`src/rtl/seq_det_param.sv`:
```
// Serial pattern detector with runtime-loadable pattern, overlap/non-overlap
// modes, Mealy match pulse, registered copy and saturating match counter.
module seq_det_param #(
    parameter int                PAT_W   = 4,
    parameter logic [PAT_W-1:0]  PATTERN = 4'b1011,
    parameter int                CNT_W   = 8
) (
    input  logic             clock,
    input  logic             reset,
    input  logic             in_valid,
    input  logic             seq_in,
    input  logic             overlap,
    input  logic             pat_load,
    input  logic [PAT_W-1:0] pat_in,
    output logic             out,
    output logic             out_reg,
    output logic [CNT_W-1:0] match_cnt
);

    localparam int HW = PAT_W - 1;
    localparam int FW = (PAT_W > 2) ? $clog2(PAT_W) : 1;
    localparam logic [FW-1:0] FILL_FULL = FW'(PAT_W - 1);

    logic [PAT_W-1:0] pat_q, pat_d;
    logic [HW-1:0]    hist_q, hist_d;
    logic [FW-1:0]    fill_q, fill_d;
    logic [CNT_W-1:0] cnt_q, cnt_d;
    logic             out_reg_q, out_reg_d;

    logic accept;
    logic full;
    logic match;

    assign accept = reset & in_valid & ~pat_load;
    assign full   = (fill_q == FILL_FULL);
    assign match  = accept & full & ({hist_q, seq_in} == pat_q);

    always_comb begin
        pat_d     = pat_q;
        hist_d    = hist_q;
        fill_d    = fill_q;
        cnt_d     = cnt_q;
        out_reg_d = match;

        if (pat_load) begin
            pat_d  = pat_in;
            fill_d = '0;
        end else if (accept) begin
            // Truncating cast keeps the newest PAT_W-1 samples, valid even when PAT_W=2.
            hist_d = HW'({hist_q, seq_in});
            if (match && !overlap) begin
                fill_d = '0;
            end else if (!full) begin
                fill_d = fill_q + FW'(1);
            end
            if (match && (cnt_q != '1)) begin
                cnt_d = cnt_q + CNT_W'(1);
            end
        end
    end

    always_ff @(posedge clock) begin
        if (!reset) begin
            pat_q     <= PATTERN;
            hist_q    <= '0;
            fill_q    <= '0;
            cnt_q     <= '0;
            out_reg_q <= 1'b0;
        end else begin
            pat_q     <= pat_d;
            hist_q    <= hist_d;
            fill_q    <= fill_d;
            cnt_q     <= cnt_d;
            out_reg_q <= out_reg_d;
        end
    end

    assign out       = match;
    assign out_reg   = out_reg_q;
    assign match_cnt = cnt_q;

endmodule

```
`config.mk`:
```
export PLATFORM = ihp-sg13g2
export DESIGN_NAME = seq_det_param
export DESIGN_NICKNAME = d
export VERILOG_FILES = /design/src/rtl/seq_det_param.sv
export SDC_FILE = /design/constraint.sdc
export NUM_CORES = 1
export LEC_CHECK = 0
export ABC_AREA = 1
export BUFFER_PORTS_ARGS = -buffer_cell sg13g2_buf_4
export CAP_MARGIN = 20
export CORE_AREA = 20 20 83 86
export DETAILED_ROUTE_END_ITERATION = 8
export DIE_AREA = 0 0 103 106
export GPL_ROUTABILITY_DRIVEN = 1
export GPL_TIMING_DRIVEN = 0
export PLACE_DENSITY = 0.66
export SLEW_MARGIN = 5
export SYNTH_ARGS = -nofsm -noshare
export SYNTH_HDL_FRONTEND = slang
export SYNTH_SLANG_ARGS = --single-unit
```
`constraint.sdc`:
```
create_clock -name clock -period 1.4 [get_ports clock]
set_clock_uncertainty 0.1 [all_clocks]
set_input_delay 0 -clock clock [delete_from_list [all_inputs] [get_ports clock]]
set_output_delay 0 -clock clock [all_outputs]
set_load 0.01 [all_outputs]
```
# Word level (Yosys, flattened, before mapping)
# Index checks and enable logic that the tools add are counted.
# Widths: inputs -> output; s select.
op_classes:
  n_bitwise: 6
  reduce_logical: 7
  n_eq_ne: 4
  mux: 2
  add_sub_neg: 2
ops:
  columns: ["cell", "count"]
  rows:
  - ["$add 8x1->8 const B", 1]
  - ["$ne 8x8->1 const B", 1]
  - ["$and 1x1->1", 4]
  - ["$eq 4x4->1", 1]
  - ["$mux 2", 2]
  - ["$reduce_and 2->1", 2]
  - ["$reduce_and 3->1", 1]
  - ["$add 2x1->2 const B", 1]
  - ["$eq 2x2->1 const B", 1]
  - ["$logic_and 1x1->1", 2]
  - ["$ne 2x1->1 const B", 1]
  - ["$not 1->1", 2]
  - ["$reduce_or 2->1", 1]
  - ["$logic_not 1->1", 1]
totals:
  out_inout_bits: 10
  ff_bits: 18

# Depth between registers and ports, before layout
# Gate-level depths: netlist of run 1.
logic_depth:
  word_depth: 7
  depth_mapped: 11
  ltp_nobuf: 10

# Worst setup path after synthesis of run 1
# No wires, ideal clock.
synth_path:
  path_kind: "register to register"
  start: "reg cnt_q[0] (netlist: match_cnt[0])"
  end: "reg cnt_q[0] (netlist: match_cnt[0])"
  period_less_slack_ns: 1.207
  stages_incl_launch_ff: 9
  t_arrival_ns: 0.984
  required_time_ns: 1.177
  path_slack_ns: 0.193
  path_cell_list: "dfrbpq_1 nand2_1 nor2b_1 nand4_1 nor2_1 nand2_1 nand2_2 xor2_1 nor2_1"
synth_via:
  elab_chain_len: 3
  elab_cells_between_ends: 4
  classes_between: "add/sub: 1; eq/ne: 1; reduce/logical: 2"
synth_lines:
  columns: ["element", "line_no", "text"]
  rows:
  - ["start: declaration", "27", "logic [CNT_W-1:0] cnt_q, cnt_d;"]
  - ["start signal: assignment", "73", "cnt_q <= cnt_d;"]
  - ["branches (longest 3 deep; another with $add 8x1->8)", null, null]
# Parallel ways; which one is timed is not known.
# A chain may end at the register's enable or synchronous reset.

# Worst setup path after layout of run 1
layout_path:
  start: "reg cnt_q[1] (netlist: match_cnt[1])"
  end: "reg cnt_q[0] (netlist: match_cnt[0])"
layout_via:
  elab_chain_len: 3
layout_lines:
  columns: ["element", "line_no", "text"]
  rows:
  - ["$ne 8x8->1", "56", "if (match && (cnt_q != '1)) begin"]
  - ["$logic_and 1x1->1", "56", null]
  - ["$reduce_and 3->1 (no source line)", null, null]
# Every way passes these cells.

==> results.json, run 1 <==
{
  "final_net_count": 176,
  "worst_setup_slack_after_placement_ns": 0.0123,
  "power.total_mw": 0.963,
  "post-route-period-util": 0.935,
  "period_needed_ns": 1.31,
  "wire_length_per_cell_after_detailed_routing_um": 17.3,
  "netlist.top_cell.by_area": "sg13g2_dfrbpq_1",
  "postSynth.topFlopCell": "sg13g2_dfrbpq_1",
  "syn_to_final_growth_pct": 38.3,
  "postSynthRegisterBits": 18,
  "max-vdd-ir-drop_mv": 4.23,
  "grt_max_degree": 9,
  "drive_above_1_share": 0.211,
  "place.detailed.hpwl_um": 2120,
  "run_status": "completed",
  "max-clock-path-buffers": 2,
  "hold-path-cell-count": 3,
  "die_area_mm2": 0.0109,
  "initial_utilization": 0.451,
  "cts_buffers": 5,
  "globalRouteTotalUtil": 0.0399,
  "routed_via_count": 801,
  "timing.max_slew.rel_slack": 0.927,
  "die_height_um": 106,
  "drt_wl_total_um": 2870,
  "drtAntennaViolNets": 0,
  "fin_worst_hold_slack_ns": 0.0498,
  "avgSynthCellArea_um2": 15.9,
  "ys_warn_count": 1,
  "ios": 20,
  "grt_first_pass_wirelength_um": 4610,
  "synth_most_common_cell": "sg13g2_dfrbpq_1",
  "numPortBuffers": 17,
  "setup_violators_final": 0,
  "total_leakage_power_nw": 104,
  "gp_routability_congestion": 0.521,
  "nFillCells": 198,
  "netlist_area_mm2": 0.00170,
  "worst_max_slew_pin_slew_ns": 0.184,
  "reg2reg_depth": 8,
  "clock_tree_from_tritoncts": "done",
  "start_kind": "register",
  "grt_antenna_before_repair": 0,
  "first_iter_violations": 34,
  "n_tap_cell": 0,
  "upper_clock_frequency_limit_mhz": 764,
  "timing.hold.worst.class": "in2reg",
  "cts.clk_slew.worst_paths_ns": 0.06,
  "core-area_mm2": 0.00377,
  "route.detailed.drc": 0,
  "grt_remaining_overflow": 0,
  "synth_cell_type_count": 21,
  "syn_inst": 107,
  "cp.required_ns": 1.38,
  "worst_ep_arrival_time_ns": 1.29,
  "cts_htree_levels": 2,
  "synthTopCellsByArea": "sg13g2_dfrbpq_1, sg13g2_a21oi_1, sg13g2_nand2_1",
  "cap_viol_max_count": 0,
  "clock_sinks": 18,
  "synth_common_cells": "sg13g2_dfrbpq_1, sg13g2_inv_1, sg13g2_nand2_1",
  "flip_flop_count_of_the_largest_register_all_copies_and_words_added": 8,
  "rows": 16,
  "clk-insertion-delay-late_ns": 0.19,
  "first_pass_iters": 4,
  "synth.yosys.seq_area_share": 0.518,
  "report.final.hold_viol_count": 0,
  "maximum_fanout_encountered_on_the_critical_timing_path": 6,
  "slew_viol_final": 0,
  "avgViaCountPerCell": 4.83,
  "final_util": 0.624,
  "worst-setup-path-type": "reg2reg",
  "via_count_of_the_first_global_routing_pass": 805,
  "die_w_um": 103,
  "timing.final.ws_setup_ns": 0.0911,
  "diodes": 0,
  "synth_top_area_frac": 0.518,
  "ctsRootBufferMaster": "sg13g2_buf_2",
  "powerDensity_mw_per_mm2": 409,
  "number_of_max_fanout_violations_in_the_final_report": 0,
  "crit_path_end_kind": "register"
}
path summary, 6_finish.rpt:
kind	slack, ns	from	to
min	0.05	pat_load	pat_q[1]$_SDFFE_PN1P_
min reg2reg	0.20	pat_q[3]$_SDFFE_PN1P_	pat_q[3]$_SDFFE_PN1P_
max reg2reg	0.09	match_cnt[1]$_SDFFE_PN0P_	match_cnt[0]$_SDFFE_PN0P_
max	0.09	match_cnt[1]$_SDFFE_PN0P_	match_cnt[0]$_SDFFE_PN0P_
worst max-delay path, stage by stage (launching register included):
cell and delay, ns:
sg13g2_dfrbpq_1 0.22, sg13g2_nand2_1 0.12, sg13g2_nor2b_2 0.11, sg13g2_nand4_1 0.19, sg13g2_nor2_2 0.11, sg13g2_nand2_2 0.09, sg13g2_nand2_2 0.09, sg13g2_xor2_1 0.13
sg13g2_nor2_1 0.04
final cells by class:
class	instances	area, µm²	share of cell area
Inverter	15	88.9	0.0378
Clock inverter	2	10.9	0.00463
Timing Repair Buffer	35	459	0.195
Tie cell	18	131	0.0555
Sequential cell	18	884	0.375
Multi-Input combinational cell	71	688	0.292
Clock buffer	5	45.4	0.0193
Buffer	2	47.2	0.0200
layer usage:
| metal | track usage | wire [µm] | vias up |
|---|---|---|---|
| Metal4 | 0 | 31 | 0 |
| Metal2 | 0.111 | 1620 | 333 |
| Metal5 | 0 | 0 | - |
| Metal1 | - | - | 457 |
| Metal3 | 0.0566 | 1220 | 11 |
cells by family after synthesis:
| logic type | Yosys count | synth area share |
|---|---|---|
| AO/OA/AOI/OAI | 21 | 0.112 |
| XOR/XNOR | 9 | 0.0768 |
| buffers and inverters | 17 | 0.0800 |
| flip-flops | 18 | 0.518 |
| other | 1 | 0.00426 |
| AND/OR/NAND/NOR | 41 | 0.209 |
repair_timing:
item,in CTS,in global routing
pin swaps,0,2
endpoints found under the setup margin,1,7
setup buffers,0,7
resized for setup,1,3
hold endpoints to repair,13,0
hold buffers,9,0
layout by cell type (no fill, tap or decap), drive strengths merged, types with 3 or more instances in the layout:
cell,netlist,routed
dlygate4sd3,0,9
nor2b,3,3
dfrbpq,18,18
nand2,16,16
buf,2,33
xor2,4,4
nand3,6,6
a21oi,12,12
xnor2,5,5
inv,15,17
nor3,4,4
o21ai,9,9
tiehi,1,18
nor2,8,8
through the flow:
step | cells | area [µm²] | setup TNS (ns)
2_1_floorplan | 124 | 1830 | 0
3_3_place_gp | 141 | 2070 | 0
3_5_place_dp | 143 | 2090 | 0
4_1_cts | 159 | 2290 | 0
5_1_grt | 166 | 2350 | -0.00897
6_report | 166 | 2350 | 0
power breakdown:
group          switching [mW]  internal [mW]  total, mW
combinational          0.0297         0.0397     0.0694
clock                   0.116         0.0753      0.191
sequential            0.00458          0.697      0.702
(Power assumes the default switching activity.)
==> run 2: changes to the inputs <==
--- a/config.mk
+++ b/config.mk
@@ -13,7 +13,7 @@
 export DIE_AREA = 0 0 103 106
 export GPL_ROUTABILITY_DRIVEN = 1
 export GPL_TIMING_DRIVEN = 0
-export PLACE_DENSITY = 0.66
+export PLACE_DENSITY_LB_ADDON = 0.08
 export SLEW_MARGIN = 5
 export SYNTH_ARGS = -nofsm -noshare
 export SYNTH_HDL_FRONTEND = slang
==> results.json, run 2 (synthesis results as in run 1) <==
{
  "run_status": "completed",
  "die_w_um": 103,
  "grt_antenna_before_repair": 0,
  "via_count_of_the_first_global_routing_pass": 818,
  "numPortBuffers": 17,
  "clock_sinks": 18,
  "final_util": 0.616,
  "syn_to_final_growth_pct": 36.6,
  "grt_first_pass_wirelength_um": 4650,
  "worst_max_slew_pin_slew_ns": 0.189,
  "ctsRootBufferMaster": "sg13g2_buf_2",
  "drive_above_1_share": 0.216,
  "setup-tns-final_ns": 0,
  "routed_via_count": 765,
  "cts_htree_levels": 2,
  "drt_wl_total_um": 2760,
  "slew_viol_final": 0,
  "first_iter_violations": 39,
  "avgViaCountPerCell": 4.72,
  "clk-insertion-delay-late_ns": 0.19,
  "cts_buffers": 5,
  "max-clock-path-buffers": 2,
  "total_leakage_power_nw": 103,
  "ios": 20,
  "core-area_mm2": 0.00377,
  "worst_path_slowest_cell": "sg13g2_dfrbpq_1",
  "die_area_mm2": 0.0109,
  "dpl_cell_area_mm2": 0.00209,
  "maximum_fanout_encountered_on_the_critical_timing_path": 6,
  "crit_path_end_kind": "register",
  "diodes": 0,
  "timing.hold.worst.class": "in2reg",
  "setup_violators_final": 0,
  "gp_routability_congestion": 0.504,
  "start_kind": "register",
  "most-common-layout-cells": "sg13g2_tiehi, sg13g2_dfrbpq_1, sg13g2_buf_4, sg13g2_inv_1",
  "grt_max_degree": 9,
  "rows": 16,
  "slowest_delay_ns": 0.22,
  "upper_clock_frequency_limit_mhz": 783,
  "final_cell_count_no_fill": 162,
  "power.total_mw": 0.958,
  "timing.max_slew.rel_slack": 0.925,
  "final_net_count": 172,
  "worst-setup-path-type": "reg2reg",
  "cts.clk_slew.worst_paths_ns": 0.05,
  "wire_length_per_cell_after_detailed_routing_um": 17.0,
  "flip_flop_count_of_the_largest_register_all_copies_and_words_added": 8,
  "n_tap_cell": 0,
  "worst_ep_arrival_time_ns": 1.25,
  "cp_common_cell": "sg13g2_nand2_2",
  "fin_worst_hold_slack_ns": 0.0565,
  "initial_utilization": 0.451,
  "nFillCells": 206,
  "critPathBufInv": 0,
  "place.detailed.hpwl_um": 2130,
  "dpl.cell_count": 143,
  "route.detailed.drc": 0,
  "path_delay_family": "simple AND/OR/NAND/NOR gates",
  "timing.final.ws_setup_ns": 0.123,
  "first_pass_iters": 3,
  "period_needed_ns": 1.28,
  "post-route-period-util": 0.912,
  "stdcell_area_mm2": 0.00232,
  "cp.required_ns": 1.37,
  "drtAntennaViolNets": 0,
  "die_height_um": 106,
  "max-vdd-ir-drop_mv": 3.67,
  "report.final.hold_viol_count": 0,
  "path_cells": "nand2_1 -> nor2b_2 -> nand4_1 -> nor2_2 -> nand2_2 -> nand2_2 -> xor2_1 -> nor2_1",
  "powerDensity_mw_per_mm2": 412,
  "grt_remaining_overflow": 0,
  "clock_tree_from_tritoncts": "done",
  "number_of_max_fanout_violations_in_the_final_report": 0,
  "worst_setup_slack_after_placement_ns": 0.0401,
  "layout.cells.most_common": "sg13g2_tiehi",
  "cap_viol_max_count": 0,
  "globalRouteTotalUtil": 0.0396
}
## run 2: cell types whose count changed in the layout (fill, tap and decap cells not counted), sizes merged
cell  before  now
buf       33   29
## run 2: repair_timing
item,in CTS,in global routing
endpoints found under the setup margin,0,6
hold buffers,9,0
setup buffers,0,3
endpoints found under the hold margin,13,0
resized for setup,0,4
## run 2: final timing paths
kind                                                 from                        end  slack [ns]  cells past startpoint
worst max-delay path            match_cnt[1]$_SDFFE_PN0P_  match_cnt[0]$_SDFFE_PN0P_        0.12                      8
worst min-delay path                             pat_load      pat_q[1]$_SDFFE_PN1P_        0.06                      3
worst max register to register  match_cnt[1]$_SDFFE_PN0P_  match_cnt[0]$_SDFFE_PN0P_        0.12                      8
worst min register to register  match_cnt[5]$_SDFFE_PN0P_  match_cnt[5]$_SDFFE_PN0P_        0.21                      2
## run 2: final cells by class
type	count	area [µm²]	area share
clock inverters	2	10.9	0.00468
flip-flops and latches	18	884	0.380
clock buffers	5	45.4	0.0195
repair buffers	31	430	0.185
tie cells	18	131	0.0562
multi-input cells	71	688	0.296
plain buffers	2	47.2	0.0203
inverters	15	88.9	0.0383
## run 2: tightest hold or removal path, cell delays in order
cell,delay (ns)
sg13g2_buf_8,0.05
sg13g2_buf_1,0.17
sg13g2_o21ai_1,0.09
## run 2: where the power goes
part / switching [mW] / internal (mW)
combinational: 0.0291 / 0.0396
sequential: 0.00488 / 0.698
clock: 0.111 / 0.0752
## run 2: per-layer routing
metal / GRT usage / vias to the layer above / wire length (µm)
Metal1: - / 448 / -
Metal4: 0 / 0 / 6
Metal5: 0 / - / 0
Metal2: 0.103 / 315 / 1520
Metal3: 0.0612 / 2 / 1230
==> run 3: changes to the inputs <==
--- a/config.mk
+++ b/config.mk
@@ -8,9 +8,10 @@
 export ABC_AREA = 1
 export BUFFER_PORTS_ARGS = -buffer_cell sg13g2_buf_4
 export CAP_MARGIN = 20
-export CORE_AREA = 20 20 83 86
+export CORE_ASPECT_RATIO = 1.1
+export CORE_MARGIN = 20
+export CORE_UTILIZATION = 40
 export DETAILED_ROUTE_END_ITERATION = 8
-export DIE_AREA = 0 0 103 106
 export GPL_ROUTABILITY_DRIVEN = 1
 export GPL_TIMING_DRIVEN = 0
 export PLACE_DENSITY_LB_ADDON = 0.08
==> results.json, run 3 (synthesis results as in run 1) <==
{
  "timing.hold.worst.class": "in2reg",
  "final_net_count": 172,
  "clock_tree_from_tritoncts": "done",
  "final_cell_count_no_fill": 162,
  "timing.max_slew.rel_slack": 0.922,
  "n_tap_cell": 0,
  "place.detailed.hpwl_um": 2060,
  "critPathBufInv": 0,
  "path_cells": "nand2_1 -> nor2b_2 -> nand4_1 -> nor2_1 -> nand2_2 -> nand2_2 -> nor2_1 -> nor3_1",
  "grt_antenna_before_repair": 0,
  "ctsRootBufferMaster": "sg13g2_buf_2",
  "most-common-layout-cells": "sg13g2_dfrbpq_1, sg13g2_tiehi, sg13g2_buf_4, sg13g2_inv_1",
  "start_kind": "register",
  "upper_clock_frequency_limit_mhz": 771,
  "slowest_delay_ns": 0.24,
  "routed_via_count": 774,
  "cp.required_ns": 1.36,
  "first_pass_iters": 4,
  "worst_max_slew_pin_slew_ns": 0.196,
  "syn_to_final_growth_pct": 36.2,
  "net_sw_frac": 0.155,
  "number_of_max_fanout_violations_in_the_final_report": 0,
  "grt_remaining_overflow": 0,
  "flip_flop_count_of_the_largest_register_all_copies_and_words_added": 8,
  "period_needed_ns": 1.30,
  "gp_routability_congestion": 0.489,
  "die_area_mm2": 0.0111,
  "clock_power_share": 0.198,
  "reg2reg_depth": 8,
  "switching_power_mw": 0.149,
  "globalRouteTotalUtil": 0.0380,
  "numPortBuffers": 17,
  "number_of_stages_on_the_worst_setup_path": 8,
  "rows": 17,
  "cts.clk_slew.worst_paths_ns": 0.06,
  "clock_sinks": 18,
  "initial_utilization": 0.428,
  "total_leakage_power_nw": 116,
  "grt_first_pass_wirelength_um": 4490,
  "worst_path_slowest_cell": "sg13g2_dfrbpq_1",
  "clk-insertion-delay-late_ns": 0.20,
  "cts_htree_levels": 2,
  "die_w_um": 102,
  "seqPwrFrac": 0.730,
  "path_delay_family": "simple AND/OR/NAND/NOR gates",
  "setup_violators_final": 0,
  "route.detailed.drc": 0,
  "report.final.hold_viol_count": 0,
  "maximum_fanout_encountered_on_the_critical_timing_path": 6,
  "wire_length_per_cell_after_detailed_routing_um": 17.1,
  "hold-path-cell-count": 3,
  "via_count_of_the_first_global_routing_pass": 809,
  "post-route-period-util": 0.927,
  "cts_buffers": 5,
  "drt_wl_total_um": 2770,
  "run_status": "completed",
  "die_height_um": 108,
  "slew_viol_final": 0,
  "drtAntennaViolNets": 0,
  "ios": 20,
  "drive_above_1_share": 0.204,
  "cell_internal_pwr_mw": 0.812,
  "worst-setup-path-type": "reg2reg",
  "worst_ep_arrival_time_ns": 1.26,
  "grt_max_degree": 9,
  "max-clock-path-buffers": 2,
  "fin_worst_hold_slack_ns": 0.0464,
  "power.share.combinational": 0.072,
  "cap_viol_max_count": 0,
  "max-vdd-ir-drop_mv": 2.80,
  "core-area_mm2": 0.00398,
  "crit_path_end_kind": "register",
  "nFillCells": 225,
  "dpl.cell_count": 143,
  "diodes": 0,
  "first_iter_violations": 31,
  "avgViaCountPerCell": 4.78,
  "powerDensity_mw_per_mm2": 415
}
-- run 3: changes by cell type in the layout (fill, tap and decap cells not counted) --
cell             delta
sg13g2_dfrbpq_1     +1
sg13g2_dfrbpq_2     -1
sg13g2_nor2_1       +1
sg13g2_nor2_2       -1
-- run 3: through the flow --
step	utilization	worst slack (ns)	power, mW	setup TNS [ns]	cell area, µm²
after floorplan	-	0.193	0.747	0	1830
after global placement	0.521	0.0299	0.765	0	2070
after detailed placement	0.524	0.0265	0.766	0	2090
after CTS	0.575	0.00690	0.968	0	2290
after global routing	0.583	-0.0141	0.994	-0.0141	2320
final	0.583	0.102	0.962	0	2320
-- run 3: repair_timing --
action,CTS,global route
setup endpoints to repair,0,6
setup buffers,0,3
endpoints found under the hold margin,13,0
gates resized for setup,0,2
hold buffers,9,0
-- run 3: power groups by stage --
stage	logic, mW	clock network (mW)	registers, mW
4_1_cts	0.0684	0.198	0.702
3_5_place_dp	0.0529	0	0.713
6_report	0.0689	0.191	0.702
2_1_floorplan	0.0351	0	0.712
5_1_grt	0.0762	0.216	0.701
3_3_place_gp	0.0512	0	0.713
-- run 3: final cells by class --
| class | instances | area, µm² | share of cell area |
|---|---|---|---|
| buffer | 2 | 47.2 | 0.0203 |
| clock buffer | 5 | 45.4 | 0.0196 |
| clock inverter | 2 | 10.9 | 0.00469 |
| inverter | 15 | 88.9 | 0.0383 |
| multi-input combinational | 71 | 684 | 0.295 |
| sequential | 18 | 882 | 0.380 |
| tie | 18 | 131 | 0.0563 |
| timing repair buffer | 31 | 430 | 0.185 |
-- run 3: tightest hold or removal path: stages --
cell            delay [ns]
sg13g2_buf_8          0.05
sg13g2_buf_1          0.18
sg13g2_o21ai_1        0.08
-- run 3: worst paths after layout --
kind                             startpoint  slack [ns]                        end
hold / removal                     pat_load        0.05      pat_q[1]$_SDFFE_PN1P_
hold reg to reg       pat_q[0]$_SDFFE_PN1P_        0.20      pat_q[0]$_SDFFE_PN1P_
setup reg to reg  match_cnt[0]$_SDFFE_PN0P_        0.10  match_cnt[1]$_SDFFE_PN0P_
setup / recovery  match_cnt[0]$_SDFFE_PN0P_        0.10  match_cnt[1]$_SDFFE_PN0P_
-- run 3: layer usage --
| layer | global-route usage | vias to the layer above | part of all wire | routed length, µm |
|---|---|---|---|---|
| Metal1 | - | 448 | - | - |
| Metal2 | 0.0939 | 320 | 0.56 | 1540 |
| Metal3 | 0.0619 | 6 | 0.44 | 1210 |
| Metal4 | 0 | 0 | 0.0069 | 19 |
| Metal5 | 0 | - | 0 | 0 |
